`src/rtl/aes_round_controller.sv`:
```
// Sequencer for the iterative AES-128 round datapath: initial key-add, mixed rounds, final round.
// Optional abort input enabled by defining AES_ABORT_EN.
module aes_round_controller #(
    parameter int unsigned NUM_ROUNDS = 10,
    parameter int unsigned ROUND_LAT  = 1
) (
    input  logic       clk,
    input  logic       n_rst,
    input  logic       start,
    input  logic       key_ready,
`ifdef AES_ABORT_EN
    input  logic       abort,
`endif
    output logic       key_req,
    output logic       sel_init,
    output logic       mix_enable,
    output logic       state_load,
    output logic [3:0] round_cnt,
    output logic       busy,
    output logic       done
);

    typedef enum logic [2:0] {StIdle, StInit, StRound, StFinal, StDone} state_e;

    localparam logic [1:0] SettleLast = 2'(ROUND_LAT - 1);
    localparam logic [3:0] LastRound  = 4'(NUM_ROUNDS);

    state_e     stateQ, stateD;
    logic [3:0] roundD;
    logic [1:0] settleQ, settleD;
    logic       abortHit;

    // key_req is high exactly in the states where abort is honoured.
`ifdef AES_ABORT_EN
    assign abortHit = abort && key_req;
`else
    assign abortHit = 1'b0;
`endif

    assign state_load = key_req && key_ready && (settleQ == SettleLast) && !abortHit;

    always_comb begin
        stateD  = stateQ;
        roundD  = round_cnt;
        settleD = settleQ;
        if (abortHit) begin
            stateD  = StIdle;
            roundD  = 4'd0;
            settleD = 2'd0;
        end else begin
            // Settle count only advances while the key is valid, so a stall keeps progress.
            if (key_req) begin
                if (state_load) begin
                    settleD = 2'd0;
                end else if (key_ready) begin
                    settleD = 2'(settleQ + 2'd1);
                end
            end
            unique case (stateQ)
                StIdle: begin
                    if (start) begin
                        stateD  = StInit;
                        roundD  = 4'd0;
                        settleD = 2'd0;
                    end
                end
                StInit: begin
                    if (state_load) begin
                        stateD = StRound;
                        roundD = 4'd1;
                    end
                end
                StRound: begin
                    if (state_load) begin
                        roundD = 4'(round_cnt + 4'd1);
                        if (roundD == LastRound) begin
                            stateD = StFinal;
                        end
                    end
                end
                StFinal: begin
                    if (state_load) begin
                        stateD = StDone;
                    end
                end
                StDone:  stateD = StIdle;
                default: stateD = StIdle;
            endcase
        end
    end

    // Outputs are registered from the next state so they line up with stateQ.
    always_ff @(posedge clk or negedge n_rst) begin
        if (!n_rst) begin
            stateQ     <= StIdle;
            round_cnt  <= 4'd0;
            settleQ    <= 2'd0;
            key_req    <= 1'b0;
            sel_init   <= 1'b0;
            mix_enable <= 1'b0;
            busy       <= 1'b0;
            done       <= 1'b0;
        end else begin
            stateQ     <= stateD;
            round_cnt  <= roundD;
            settleQ    <= settleD;
            key_req    <= (stateD == StInit) || (stateD == StRound) || (stateD == StFinal);
            sel_init   <= (stateD == StInit);
            mix_enable <= (stateD == StRound);
            busy       <= (stateD != StIdle);
            done       <= (stateD == StDone);
        end
    end

endmodule

```
`config.mk`:
```
export PLATFORM = asap7
export DESIGN_NAME = aes_round_controller
export DESIGN_NICKNAME = d
export VERILOG_FILES = /design/src/rtl/aes_round_controller.sv
export SDC_FILE = /design/constraint.sdc
export NUM_CORES = 1
export LEC_CHECK = 0
export BUFFER_PORTS_ARGS = -buffer_cell BUFx2_ASAP7_75t_R
export CORE_MARGIN = 1
export CORE_UTILIZATION = 55
export CORNER = WC
export CTS_BUF_LIST = BUFx16f_ASAP7_75t_R
export CTS_CLUSTER_DIAMETER = 8
export DETAILED_ROUTE_END_ITERATION = 16
export GPL_TIMING_DRIVEN = 0
export PLACE_DENSITY = 0.79
export RECOVER_POWER = 100
export SLEW_MARGIN = 10
export SYNTH_ARGS = -nofsm -noshare
export SYNTH_HDL_FRONTEND = slang
export SYNTH_SLANG_ARGS = --single-unit
```
`constraint.sdc`:
```
# times in ps, capacitances in fF
create_clock -name clk -period 479 [get_ports clk]
set_clock_uncertainty 20 [all_clocks]
set_input_delay 95.8 -clock clk [delete_from_list [all_inputs] [get_ports clk]]
set_output_delay 95.8 -clock clk [all_outputs]
set_load 2 [all_outputs]
```
### Word level (Yosys, flattened, before mapping)

Index checks and enable logic that the tools add are counted.

| cells by class | value |
|---|---|
| equality and inequality tests | 11 |
| reduce and logical (&&, ||, !) cells | 9 |
| $add $sub $neg | 2 |
| multiplexer cells | 15 |

Operator list:

| cell | count |
|---|---|
| $mux 3 | 5 |
| $eq 3x2->1 const B | 4 |
| $mux 4 | 3 |
| $pmux 3 s4 | 1 |
| $pmux 4 s3 | 1 |
| $mux 2 | 5 |
| $eq 3x1->1 const B | 2 |
| $ne 2x2->1 const B | 3 |
| $reduce_bool 3->1 | 2 |
| $add 4x1->4 const B | 1 |
| $eq 4x4->1 const B | 1 |
| $reduce_and 4->1 | 1 |
| $eq 3x3->1 const B | 1 |
| $logic_not 3->1 | 1 |
| $add 2x1->2 const B | 1 |
| $logic_and 1x1->1 | 2 |
| $logic_not 2->1 | 1 |
| $logic_or 1x1->1 | 2 |

| word-level totals | value |
|---|---|
| input port bits | 4 |
| logic and storage cells | 45 |
| output and inout port bits | 10 |
| bits in registers | 14 |

### Depth between registers and ports, before layout

Gate-level depths: netlist of the first run.

| logic depth | value |
|---|---|
| word-level depth | 8 |
| depth in mapped cells | 5 |
| gate-level depth less buffers | 4 |

### Worst setup path before layout of the first run

No wires, ideal clock.

| timing path | value |
|---|---|
| path type | reg2reg |
| start | register stateQ[0] |
| end | register round_cnt[2] |
| slack | 106.0 ps |
| arrival time | 340.9 ps |
| cell stages (with the launch flop) | 5 |
| required time | 446.9 ps |
| period minus slack after synthesis | 373.0 ps |
| library setup time | 12.1 ps |
| path buffers | 0 |
| path through | DFFASRHQNx1 NAND2x2 OR5x1 OA211x2 AO21x2 |

| between the ends | value |
|---|---|
| cells in the longest elaborated chain, start to end | 3 |
| elaborated cells on any way between the ends | 9 |
| those cells by class | eq/ne (5); mux (1); reduce/logical (3) |

Ends and longest elaborated chain:

| what | line | source |
|---|---|---|
| start, declared | 28 | `state_e stateQ, stateD;` |
| start signal, assigned | 95 | `stateQ <= StIdle;` |
| start signal, assigned | 104 | `stateQ <= stateD;` |
| $eq 3x1->1 (tied with other cells) | 59 | `unique case (stateQ)` |
| $ne 2x2->1 (no source line) or $reduce_bool 3->1 (tied branches) | n/a |  |
| $reduce_and 4->1 (no source line) | n/a |  |
| end signal, assigned | 105 | `round_cnt <= roundD;` |
| end, declared | 18 | `output logic [3:0] round_cnt,` |

Parallel ways exist; a longest one is shown, timed or not.
A chain may end at the register's enable or synchronous reset.

### Worst setup path in the final report of the first run

| timing path | value |
|---|---|
| start | register settleQ[1] |
| end | output port state_load |

| between the ends | value |
|---|---|
| cells in the longest elaborated chain, start to end | 2 |

Ends and longest elaborated chain:

| what | line | source |
|---|---|---|
| start, declared | 30 | `logic [1:0] settleQ, settleD;` |
| start signal, assigned | 106 | `settleQ <= settleD;` |
| $logic_not 2->1 | 40 | `assign state_load = key_req && key_ready && (settleQ == SettleLast) && !abortHit;` |
| $logic_and 1x1->1 | 40 |  |
| end, declared | 17 | `output logic state_load,` |

Every way passes these cells.

==> metrics.md, run 1 <==
| Metric | Value |
|---|---|
| Switching portion of total power | 0.3431 |
| Mean number of vias per cell | 5.764 |
| Die Y | 6.494 um |
| CP peak stage delay | between 100 and 150 ps |
| Cts bufs inserted | 3 |
| Site Rows | 16 |
| Top post-synthesis cells by area | DFFASRHQNx1 44%, INVx1 6.3%, OA21x2 4.6%, OR3x1 3.9%, OR4x1 3.7% |
| Cells after Synth | 83 |
| Worst-Skew Late Latency | 49 ps |
| # IOs | 14 |
| Sequential power share | 0.275 |
| Max-cap violation count | 0 |
| Largest net degree at the start of global routing | 14 |
| Starting Density | 0.5808 |
| Distinct cell type count after synthesis | 25 |
| Crit Path Max Fanout | 6 |
| Yosys reg bits | 13 |
| Layout overhead on the synthesized area | 30.05% |
| Worst path buffer plus inverter count | 2 |
| # clock sinks | 13 |
| Syn. warnings | 1 |
| Final max-slew violation count | 0 |
| First-pass GRT wire length | 345 um |
| Wire per inst | 1.340 um |
| Die X | 6.494 um |
| FFs w/ async S/R, synth | 1.000 |
| DR pass1 iterations | 2 |
| Register area share after synthesis | 0.4436 |
| Routed wire length | 193 um |
| Leakage | approximately 140 nW |
| Worst path arrival time | 328 ps |
| CP Capture Type | output pin |
| H-tree depth | 1 |
| Grt total ovfl | 0 |
| Final ANT Viol Nets | 0 |
| Port bufs | 13 |
| DPL Wire Length | between 150 and 200 um |
| Crit path cell chain | NAND2x1 > OR3x1 > INVx1 > BUFx2 |
| Overall routing resource usage | 0.06524 |
| Cell taking the most area after synthesis | DFFASRHQNx1 |
| Final setup viols | 0 |
| Clock Tree Buf Depth | 2 |
| Top post-synthesis cells by count | 16 x INVx1, 13 x DFFASRHQNx1, 5 x OA21x2, 5 x OR3x1 |
| Die Footprint | 42.17 um^2 |
| CORE AREA | 19.13 um^2 |
| Post-cts resize count | 0 |
| Top cell family by delay on the critical path | flip-flops |
| M2 WL | 65 um |
| Path type of the worst setup path | reg2out |
| RSZ-0062 raised after global routing | no |
| Int Pwr | ~0.11 mW |
| Clk root buf | BUFx16f |
| Worst EP required | 363 ps |
| Status | finished, final reports clean |
| Clock network power share | 0.265 |
| Placer Congestion | 0.4815 |
| Fmax | 2253 MHz |
| Post-synth top area share | 0.4436 |
| Final nets | 117 |
| Tmin final | 443.9 ps |
| DR WL M3 | around 100 um |
| TNS Setup | 0 ps |
| Crit path max-delay cell type | DFFASRHQNx1 |
| Sw power | between 0.05 and 0.06 mW |
| Hold Buf Count CTS | 0 |
| Vias in the first global route | 787 |
| Final Power | between 0.15 and 0.2 mW |
| Top_reg_cell synth | DFFASRHQNx1 |
| Share of post-route cells with drive strength above 1 | 0.3482 |
| Syn_area_per_cell | 0.1339 um^2 |
| Via count | a little over 800 |
| Hold WC Path Type | in2async |
| P per Cell Area | 11,750 mW/mm^2 |
| Setup Buffers After CTS | 0 |
| Rel. slew slack | 0.6588 |
| Max VDD drop | 4.954 mV |
| Top layer reached by signal wires | M5 |
| ANT cells | 0 |
| Tightest Pin Transition | ~110 ps |
| # DRC | 0 |
| Netlist Area Pre-Place | 11.11 um^2 |
| CTS tree | done |
| WL M4 | 17 um |
| Top-count cell post-synth | INVx1 |
| Crit start category | flop |
| Final-report hold violation count | 0 |
| Crit share post-route | 0.9268 |
| Clock-pin slew on the worst setup and hold paths | 12 ps |
| Comb power frac | 0.460 |
| Iter 0 DRT Violations | 8 |
[registers in the layout, indices dropped and copies added, names as in the netlist]
name	cells
mix_enable	1
busy	1
key_req	1
done	1
stateQ	2
settleQ	2
sel_init	1
round_cnt	4
[cell usage in the layout (no fill, tap or decap), types with 2 or more instances in the layout]
| cell type | instances |
|---|---|
| XNOR2x2 | 2 |
| OR4x1 | 4 |
| OA211x2 | 3 |
| AOI21x1 | 2 |
| OR3x1 | 5 |
| AO21x1 | 3 |
| INVx1 | 17 |
| OAI21x1 | 2 |
| AO21x2 | 2 |
| NOR2x1 | 3 |
| TIEHIx1 | 13 |
| AND4x1 | 2 |
| AND2x2 | 4 |
| NAND2x1 | 3 |
| BUFx2 | 17 |
| OR2x2 | 2 |
| BUFx16f | 3 |
| OA21x2 | 5 |
| AND3x1 | 2 |
| DFFASRHQNx1 | 13 |
[worst reg2reg max path, delay by kind of cell, from the launching register on]
kind,cells,stage delay (ps)
DFF,1,124
AOI/OAI and AO/OA,2,114
and+or+nand+nor,2,124
[power by group through the flow]
stage / Clock (mW) / Combinational (mW) / Sequential [mW]
after global placement: 0 / 0.0773 / 0.0470
final: 0.0449 / 0.0782 / 0.0467
after detailed placement: 0 / 0.0781 / 0.0472
after global routing: 0.0463 / 0.0822 / 0.0477
after floorplan: 0 / 0.0646 / 0.0459
after CTS: 0.0449 / 0.0787 / 0.0469
[cell type report]
type,count,area (um^2)
clock buffer,3,0.9623
inverter,16,0.6998
tap,32,0.9331
multi-input combinational,49,5.074
buffer,4,0.2916
clock inverter,1,0.04374
fill,107,4.680
sequential,13,4.928
timing repair buffer,13,0.9477
tie,13,0.5686
[final timing paths]
path / from / endpoint / slack (ps) / cells after the start
worst max-delay path: settleQ[1]$_DFF_PN0_ / state_load / 35 / 4
worst min-delay path: n_rst / settleQ[0]$_DFF_PN0_ / 36 / 1
worst max register to register: stateQ[0]$_DFF_PN0_ / round_cnt[3]$_DFFE_PN0P_ / 87 / 4
worst min register to register: round_cnt[1]$_DFFE_PN0P_ / round_cnt[1]$_DFFE_PN0P_ / 96 / 2
max in group asynchronous: n_rst / sel_init$_DFF_PN0_ / 384 / 1
min in group clk: key_ready / settleQ[0]$_DFF_PN0_ / 78 / 3
[logic make-up (layout without fill, tap and decap cells)]
| logic type | Yosys count | after routing | share of synthesized area |
|---|---|---|---|
| AO/OA/AOI/OAI | 18 | 18 | 0.1745 |
| XOR/XNOR | 2 | 2 | 0.02887 |
| buffers and inverters | 20 | 37 | 0.09580 |
| flip-flops | 13 | 13 | 0.4436 |
| other | 1 | 13 | 0.003937 |
| AND/OR/NAND/NOR | 29 | 29 | 0.2533 |
[per-layer routing]
| layer | global-route usage | up-vias |
|---|---|---|
| M2 | 0.1314 | 449 |
| M4 | 0.02700 | 13 |
| M7 | 0 | - |
| M6 | 0 | 0 |
| M3 | 0.1286 | 47 |
| M1 | - | 321 |
| M5 | 0.03484 | 0 |
[metrics by stage]
stage	utilization	worst slack [ps]	hold slack [ps]	cell area (um^2)	cells
after global placement	0.7066	74.01	88.88	13.52	140
after global routing	0.7553	24.31	37.83	14.45	144
after detailed placement	0.7066	70.46	89.94	13.52	140
after CTS	0.7591	34.25	36.91	14.52	144
final	0.7553	35.08	35.55	14.45	144
after floorplan	-	106.0	47.55	11.63	95
Power figures use the tool's default switching activity.
==> run 2: changes to the inputs <==
Settings changed: PLACE_DENSITY 0.79 to 0.87.
==> run 2 against run 1 <==
Sequential cell count did not move. Sequential share of layout area unchanged. Fmax fell by 1.3%. Combinational power up 0.5%. Sequential power barely moved. Die area unchanged.
==> metrics.md, run 2 (same netlist as run 1, synthesis figures left out) <==
| Metric | Value |
|---|---|
| P per Cell Area | about 12,000 mW/mm^2 |
| Clock network power share | 0.263 |
| Crit start category | flop |
| Post-cts resize count | 0 |
| # IOs | 14 |
| Largest net degree at the start of global routing | 14 |
| Layout Cells excl Fill | 144 |
| Crit Path Max Fanout | 6 |
| Routed wire length | 202 um |
| Worst-Skew Late Latency | 49 ps |
| Clock-pin slew on the worst setup and hold paths | 12 ps |
| Die Footprint | 42.17 um^2 |
| First-pass GRT wire length | ~360 um |
| Final-report hold violation count | 0 |
| # DRC | 0 |
| Placer Congestion | 0.4741 |
| CORE AREA | 19.13 um^2 |
| DPL Wire Length | about 150 um |
| Site Rows | 16 |
| Layout overhead on the synthesized area | 30.05% |
| Vias in the first global route | 862 |
| Starting Density | 0.5808 |
| Switching portion of total power | 0.3458 |
| Clk root buf | BUFx16f |
| Tightest Pin Transition | 115.7 ps |
| Leakage | approximately 140 nW |
| Rel. slew slack | 0.6386 |
| Mean number of vias per cell | 6.056 |
| Path type of the worst setup path | reg2out |
| RSZ-0062 raised after global routing | no |
| Comb power frac | 0.461 |
| Via count | 872 |
| TNS Setup | 0 ps |
| Largest register FFs | 4 |
| Die Y | 6.494 um |
| Crit path cell chain | NAND2x1 > OR3x1 > INVx1 > BUFx2 |
| RR Endpoint | round_cnt[3]$_DFFE_PN0P_ |
| CP startpoint | settleQ[1]$_DFF_PN0_ |
| Wire per inst | 1.403 um |
| H-tree depth | 1 |
| Sequential power share | 0.276 |
| Sw power | 0.05897 mW |
| # fillers | around 110 |
| Worst EP required | between 300 and 400 ps |
| Hold WC Path Type | in2async |
| Worst r2r src | stateQ[0]$_DFF_PN0_ |
| Share of post-route cells with drive strength above 1 | 0.3482 |
| FF-to-FF setup slack | 77 ps |
| CP Capture Type | output pin |
| Overall routing resource usage | 0.06650 |
| Post-layout util | 0.7553 |
| Hold Buf Count CTS | 0 |
| Biggest register | round_cnt |
| Int Pwr | 0.1114 mW |
| Port bufs | 13 |
| Iter 0 DRT Violations | 0 |
| DR pass1 iterations | 1 |
| Reg2Reg Depth | 4 |
| Worst path arrival time | 334 ps |
| Clock Tree Buf Depth | 2 |
| Final max-slew violation count | 0 |
| Die X | 6.494 um |
| Max VDD drop | 4.230 mV |
| Crit path max-delay cell type | DFFASRHQNx1 |
| Cts bufs inserted | 3 |
| Max-cap violation count | 0 |
| Final setup viols | 0 |
| Grt total ovfl | 0 |
| CTS tree | done |
| Largest regs | round_cnt x4, settleQ x2, stateQ x2 |
| Setup Buffers After CTS | 0 |
| CP peak stage delay | 110 ps |
| ANT cells | 0 |
| Tmin final | about 450 ps |
| Fmax | 2224 MHz |
| Final nets | between 100 and 150 |
| Dpl cells | 140 |
| # clock sinks | 13 |
| Status | finished, final reports clean |
| Most frequent cells in the layout | 17 x INVx1, 17 x BUFx2, 13 x DFFASRHQNx1, 13 x TIEHIx1 |
| Final ANT Viol Nets | 0 |
| Crit path capture | state_load |
| Crit share post-route | 0.9386 |
-- run 2: cell counts in the layout (fill, tap and decap cells not counted) --
No cell type changed its count.
-- run 2: stage by stage --
stage,setup WS [ps],area (um^2),hold WS [ps],total power [mW]
floorplan,106.0,11.63,47.55,0.1105
global placement,76.77,13.52,89.53,0.1239
detailed placement,72.64,13.52,90.00,0.1255
CTS,30.92,14.52,37.00,0.1711
global route,19.44,14.45,40.01,0.1759
finish,29.43,14.45,36.06,0.1705
-- run 2: worst min path at each step --
stage | startpoint | endpoint | slack (ps)
floorplan | n_rst | busy$_DFF_PN0_ | 48
global placement | n_rst | busy$_DFF_PN0_ | 90
detailed placement | n_rst | key_req$_DFF_PN0_ | 90
CTS | n_rst | key_req$_DFF_PN0_ | 37
global route | n_rst | key_req$_DFF_PN0_ | 40
finish | n_rst | stateQ[0]$_DFF_PN0_ | 36
-- run 2: per-layer routing --
| metal | wire length (um) | part of all wire | up-vias | GRT usage |
|---|---|---|---|---|
| M7 | 0 | 0 | - | 0 |
| M6 | 0 | 0 | 0 | 0 |
| M5 | 9 | 0.045 | 0 | 0.03279 |
| M4 | 14 | 0.069 | 13 | 0.02000 |
| M3 | 105 | 0.52 | 46 | 0.1378 |
| M2 | 73 | 0.36 | 492 | 0.1355 |
| M1 | - | - | 321 | - |
-- run 2: layout make-up --
class / count / area [um^2] / area share
Clock buffer: 3 / 0.9623 / 0.06660
Inverter: 16 / 0.6998 / 0.04844
Timing Repair Buffer: 13 / 0.9477 / 0.06559
Tie cell: 13 / 0.5686 / 0.03935
Tap cell: 32 / 0.9331 / 0.06458
Sequential cell: 13 / 4.928 / 0.3411
Clock inverter: 1 / 0.04374 / 0.003027
Multi-Input combinational cell: 49 / 5.074 / 0.3512
Buffer: 4 / 0.2916 / 0.02018
-- run 2: power groups by stage --
stage	Sequential [mW]	Clock (mW)	Combinational [mW]
CTS	0.0471	0.0451	0.0790
finish	0.0470	0.0449	0.0786
detailed placement	0.0473	0	0.0782
global route	0.0480	0.0456	0.0823
global placement	0.0468	0	0.0771
floorplan	0.0459	0	0.0646
-- run 2: worst max-delay path: cells and delay by family (launching register included) --
kind	cells	cell delay, ps
simple gates	2	98
flops	1	110
buf+inv	2	76
==> run 3: changes to the inputs <==
Settings changed: CORE_ASPECT_RATIO set to 1.25, RECOVER_POWER 100 to 25.
==> run 3 against run 2 <==
Cell count grew 2.8%. Sequential cell count is the same. Sequential share of layout area shrank 0.48 points. Die area grew 0.25%. Wire length shrank 1.5%. Register-to-register slack gained 2 ps. Utilization grew 0.95 points. Fmax grew 0.49%. Combinational power is essentially flat. Via count shrank 5.4%. Sequential power is essentially flat. Critical endpoint unchanged. Largest cell class unchanged. Highest routed layer unchanged.
==> metrics.md, run 3 (same netlist as run 1, synthesis figures left out) <==
| Metric | Value |
|---|---|
| Final ANT Viol Nets | 0 |
| Biggest register | round_cnt |
| Final Power | 0.1713 mW |
| Clock Tree Buf Depth | 2 |
| DR pass1 iterations | 4 |
| ANT cells | 0 |
| Largest regs | round_cnt x4, settleQ x2, stateQ x2 |
| TNS Setup | 0 ps |
| Leakage | 148.0 nW |
| Layout overhead on the synthesized area | 31.89% |
| Setup Buffers After CTS | 0 |
| Final nets | 117 |
| Status | finished, final reports clean |
| Wire per inst | approximately 1.3 um |
| Max-cap violation count | 0 |
| Hold Buf Count CTS | 0 |
| CTS tree | done |
| Vias in the first global route | 799 |
| CP peak stage delay | 111 ps |
| Iter 0 DRT Violations | 30 |
| DR WL M3 | 105 um |
| RSZ-0062 raised after global routing | no |
| Overall routing resource usage | 0.06487 |
| Layout Cells excl Fill | 148 |
| Top cell family by delay on the critical path | flip-flops |
| Dpl cells | approximately 140 |
| Via count | 825 |
| Die Footprint | 42.28 um^2 |
| Placed Area | 13.63 um^2 |
| Mean number of vias per cell | 5.574 |
| Crit path max-delay cell type | DFFASRHQNx1 |
| Clock network power share | 0.264 |
| Hold WC Path Type | in2async |
| # IOs | 14 |
| P per Cell Area | 11,690 mW/mm^2 |
| Post-cts resize count | 0 |
| Worst path buffer plus inverter count | 2 |
| Largest register FFs | 4 |
| Crit share post-route | 0.9340 |
| Crit path cell chain | NAND2x1 > OR3x1 > INVx1 > BUFx2 |
| Rel. slew slack | 0.6192 |
| Sequential power share | 0.275 |
| Clock-pin slew on the worst setup and hold paths | around 13 ps |
| Site Rows | 18 |
| Worst EP required | roughly 360 ps |
| Final-report hold violation count | 0 |
| Fin area | 14.65 um^2 |
| Comb power frac | 0.461 |
| First-pass GRT wire length | 342 um |
| Sw power | 0.05908 mW |
| Crit Path Max Fanout | 6 |
| Final max-slew violation count | 0 |
| Tightest Pin Transition | 121.9 ps |
| CORE AREA | 19.16 um^2 |
| Die X | 6.019 um |
| # DRC | 0 |
| Grt total ovfl | 0 |
| Max VDD drop | 3.871 mV |
| H-tree depth | 1 |
| Routed wire length | approximately 200 um |
| DPL Wire Length | roughly 150 um |
| Share of post-route cells with drive strength above 1 | 0.3571 |
| Starting Density | 0.5799 |
| Largest net degree at the start of global routing | 14 |
| Worst path arrival time | about 330 ps |
| Int Pwr | 0.1120 mW |
| WL M4 | 16 um |
| Die Y | 7.024 um |
| CP Capture Type | output pin |
| Tmin final | 447.4 ps |
| # clock sinks | 13 |
| M2 WL | 69 um |
| Fmax | 2235 MHz |
| Most frequent cells in the layout | 16 x INVx1, 16 x BUFx2, 13 x DFFASRHQNx1, 13 x TIEHIx1 |
| Switching portion of total power | 0.3450 |
| Clk root buf | BUFx16f |
| Cts bufs inserted | 3 |
| Final setup viols | 0 |
| Port bufs | 13 |
| Crit start category | flop |
| Worst-Skew Late Latency | between 40 and 50 ps |
| Path type of the worst setup path | reg2out |
| Placer Congestion | 0.5005 |
[run 3: changes by cell type in the layout (fill, tap and decap cells not counted)]
| cell | change |
|---|---|
| BUFx2 | -1 |
| BUFx6f | +1 |
| INVx1 | -1 |
| INVx2 | +1 |
[run 3: path summary, 6_finish.rpt]
kind / slack, ps / start / end / depth (start not counted)
max in group asynchronous: 381 / n_rst / mix_enable$_DFF_PN0_ / 1
setup reg to reg: 80 / stateQ[0]$_DFF_PN0_ / round_cnt[3]$_DFFE_PN0P_ / 4
setup / recovery: 32 / settleQ[1]$_DFF_PN0_ / state_load / 4
min in group clk: 78 / key_ready / settleQ[0]$_DFF_PN0_ / 3
hold / removal: 36 / n_rst / busy$_DFF_PN0_ / 1
hold reg to reg: 96 / round_cnt[1]$_DFFE_PN0P_ / round_cnt[1]$_DFFE_PN0P_ / 2
[run 3: final cells by class]
class | instances | area [um^2]
Timing Repair Buffer | 13 | 0.9477
Tap cell | 36 | 1.050
Clock inverter | 1 | 0.05832
Inverter | 16 | 0.6998
Fill cell | 107 | 4.505
Clock buffer | 3 | 0.9623
Multi-Input combinational cell | 49 | 5.074
Buffer | 4 | 0.3645
Tie cell | 13 | 0.5686
Sequential cell | 13 | 4.928
[run 3: worst reg2reg max path: cells and delay by family, from the launching register on]
kind,cells,stage delay [ps]
compound gates,2,114
flops,1,131
simple gates,2,126
[run 3: routing by layer]
layer	track usage	share of wire	vias to the layer above
M4	0.02786	0.080	10
M7	0	0	-
M1	-	-	321
M6	0	0	0
M5	0.02741	0.035	0
M2	0.1226	0.35	449
M3	0.1384	0.53	45
[run 3: per-stage QoR]
step                utilization  hold slack [ps]  setup WS (ps)
detailed placement       0.7116            90.36          73.57
CTS                      0.7648            36.35          35.37
global route             0.7648            37.88          23.32
finish                   0.7648            35.65          31.63
global placement         0.7116            89.67          75.36
floorplan                     -            47.55          106.0
[run 3: power by group through the flow]
stage	clock network [mW]	registers (mW)	logic (mW)
after global placement	0	0.0468	0.0773
final	0.0452	0.0471	0.0789
after floorplan	0	0.0459	0.0646
after detailed placement	0	0.0470	0.0782
after global routing	0.0467	0.0477	0.0829
after CTS	0.0454	0.0470	0.0788
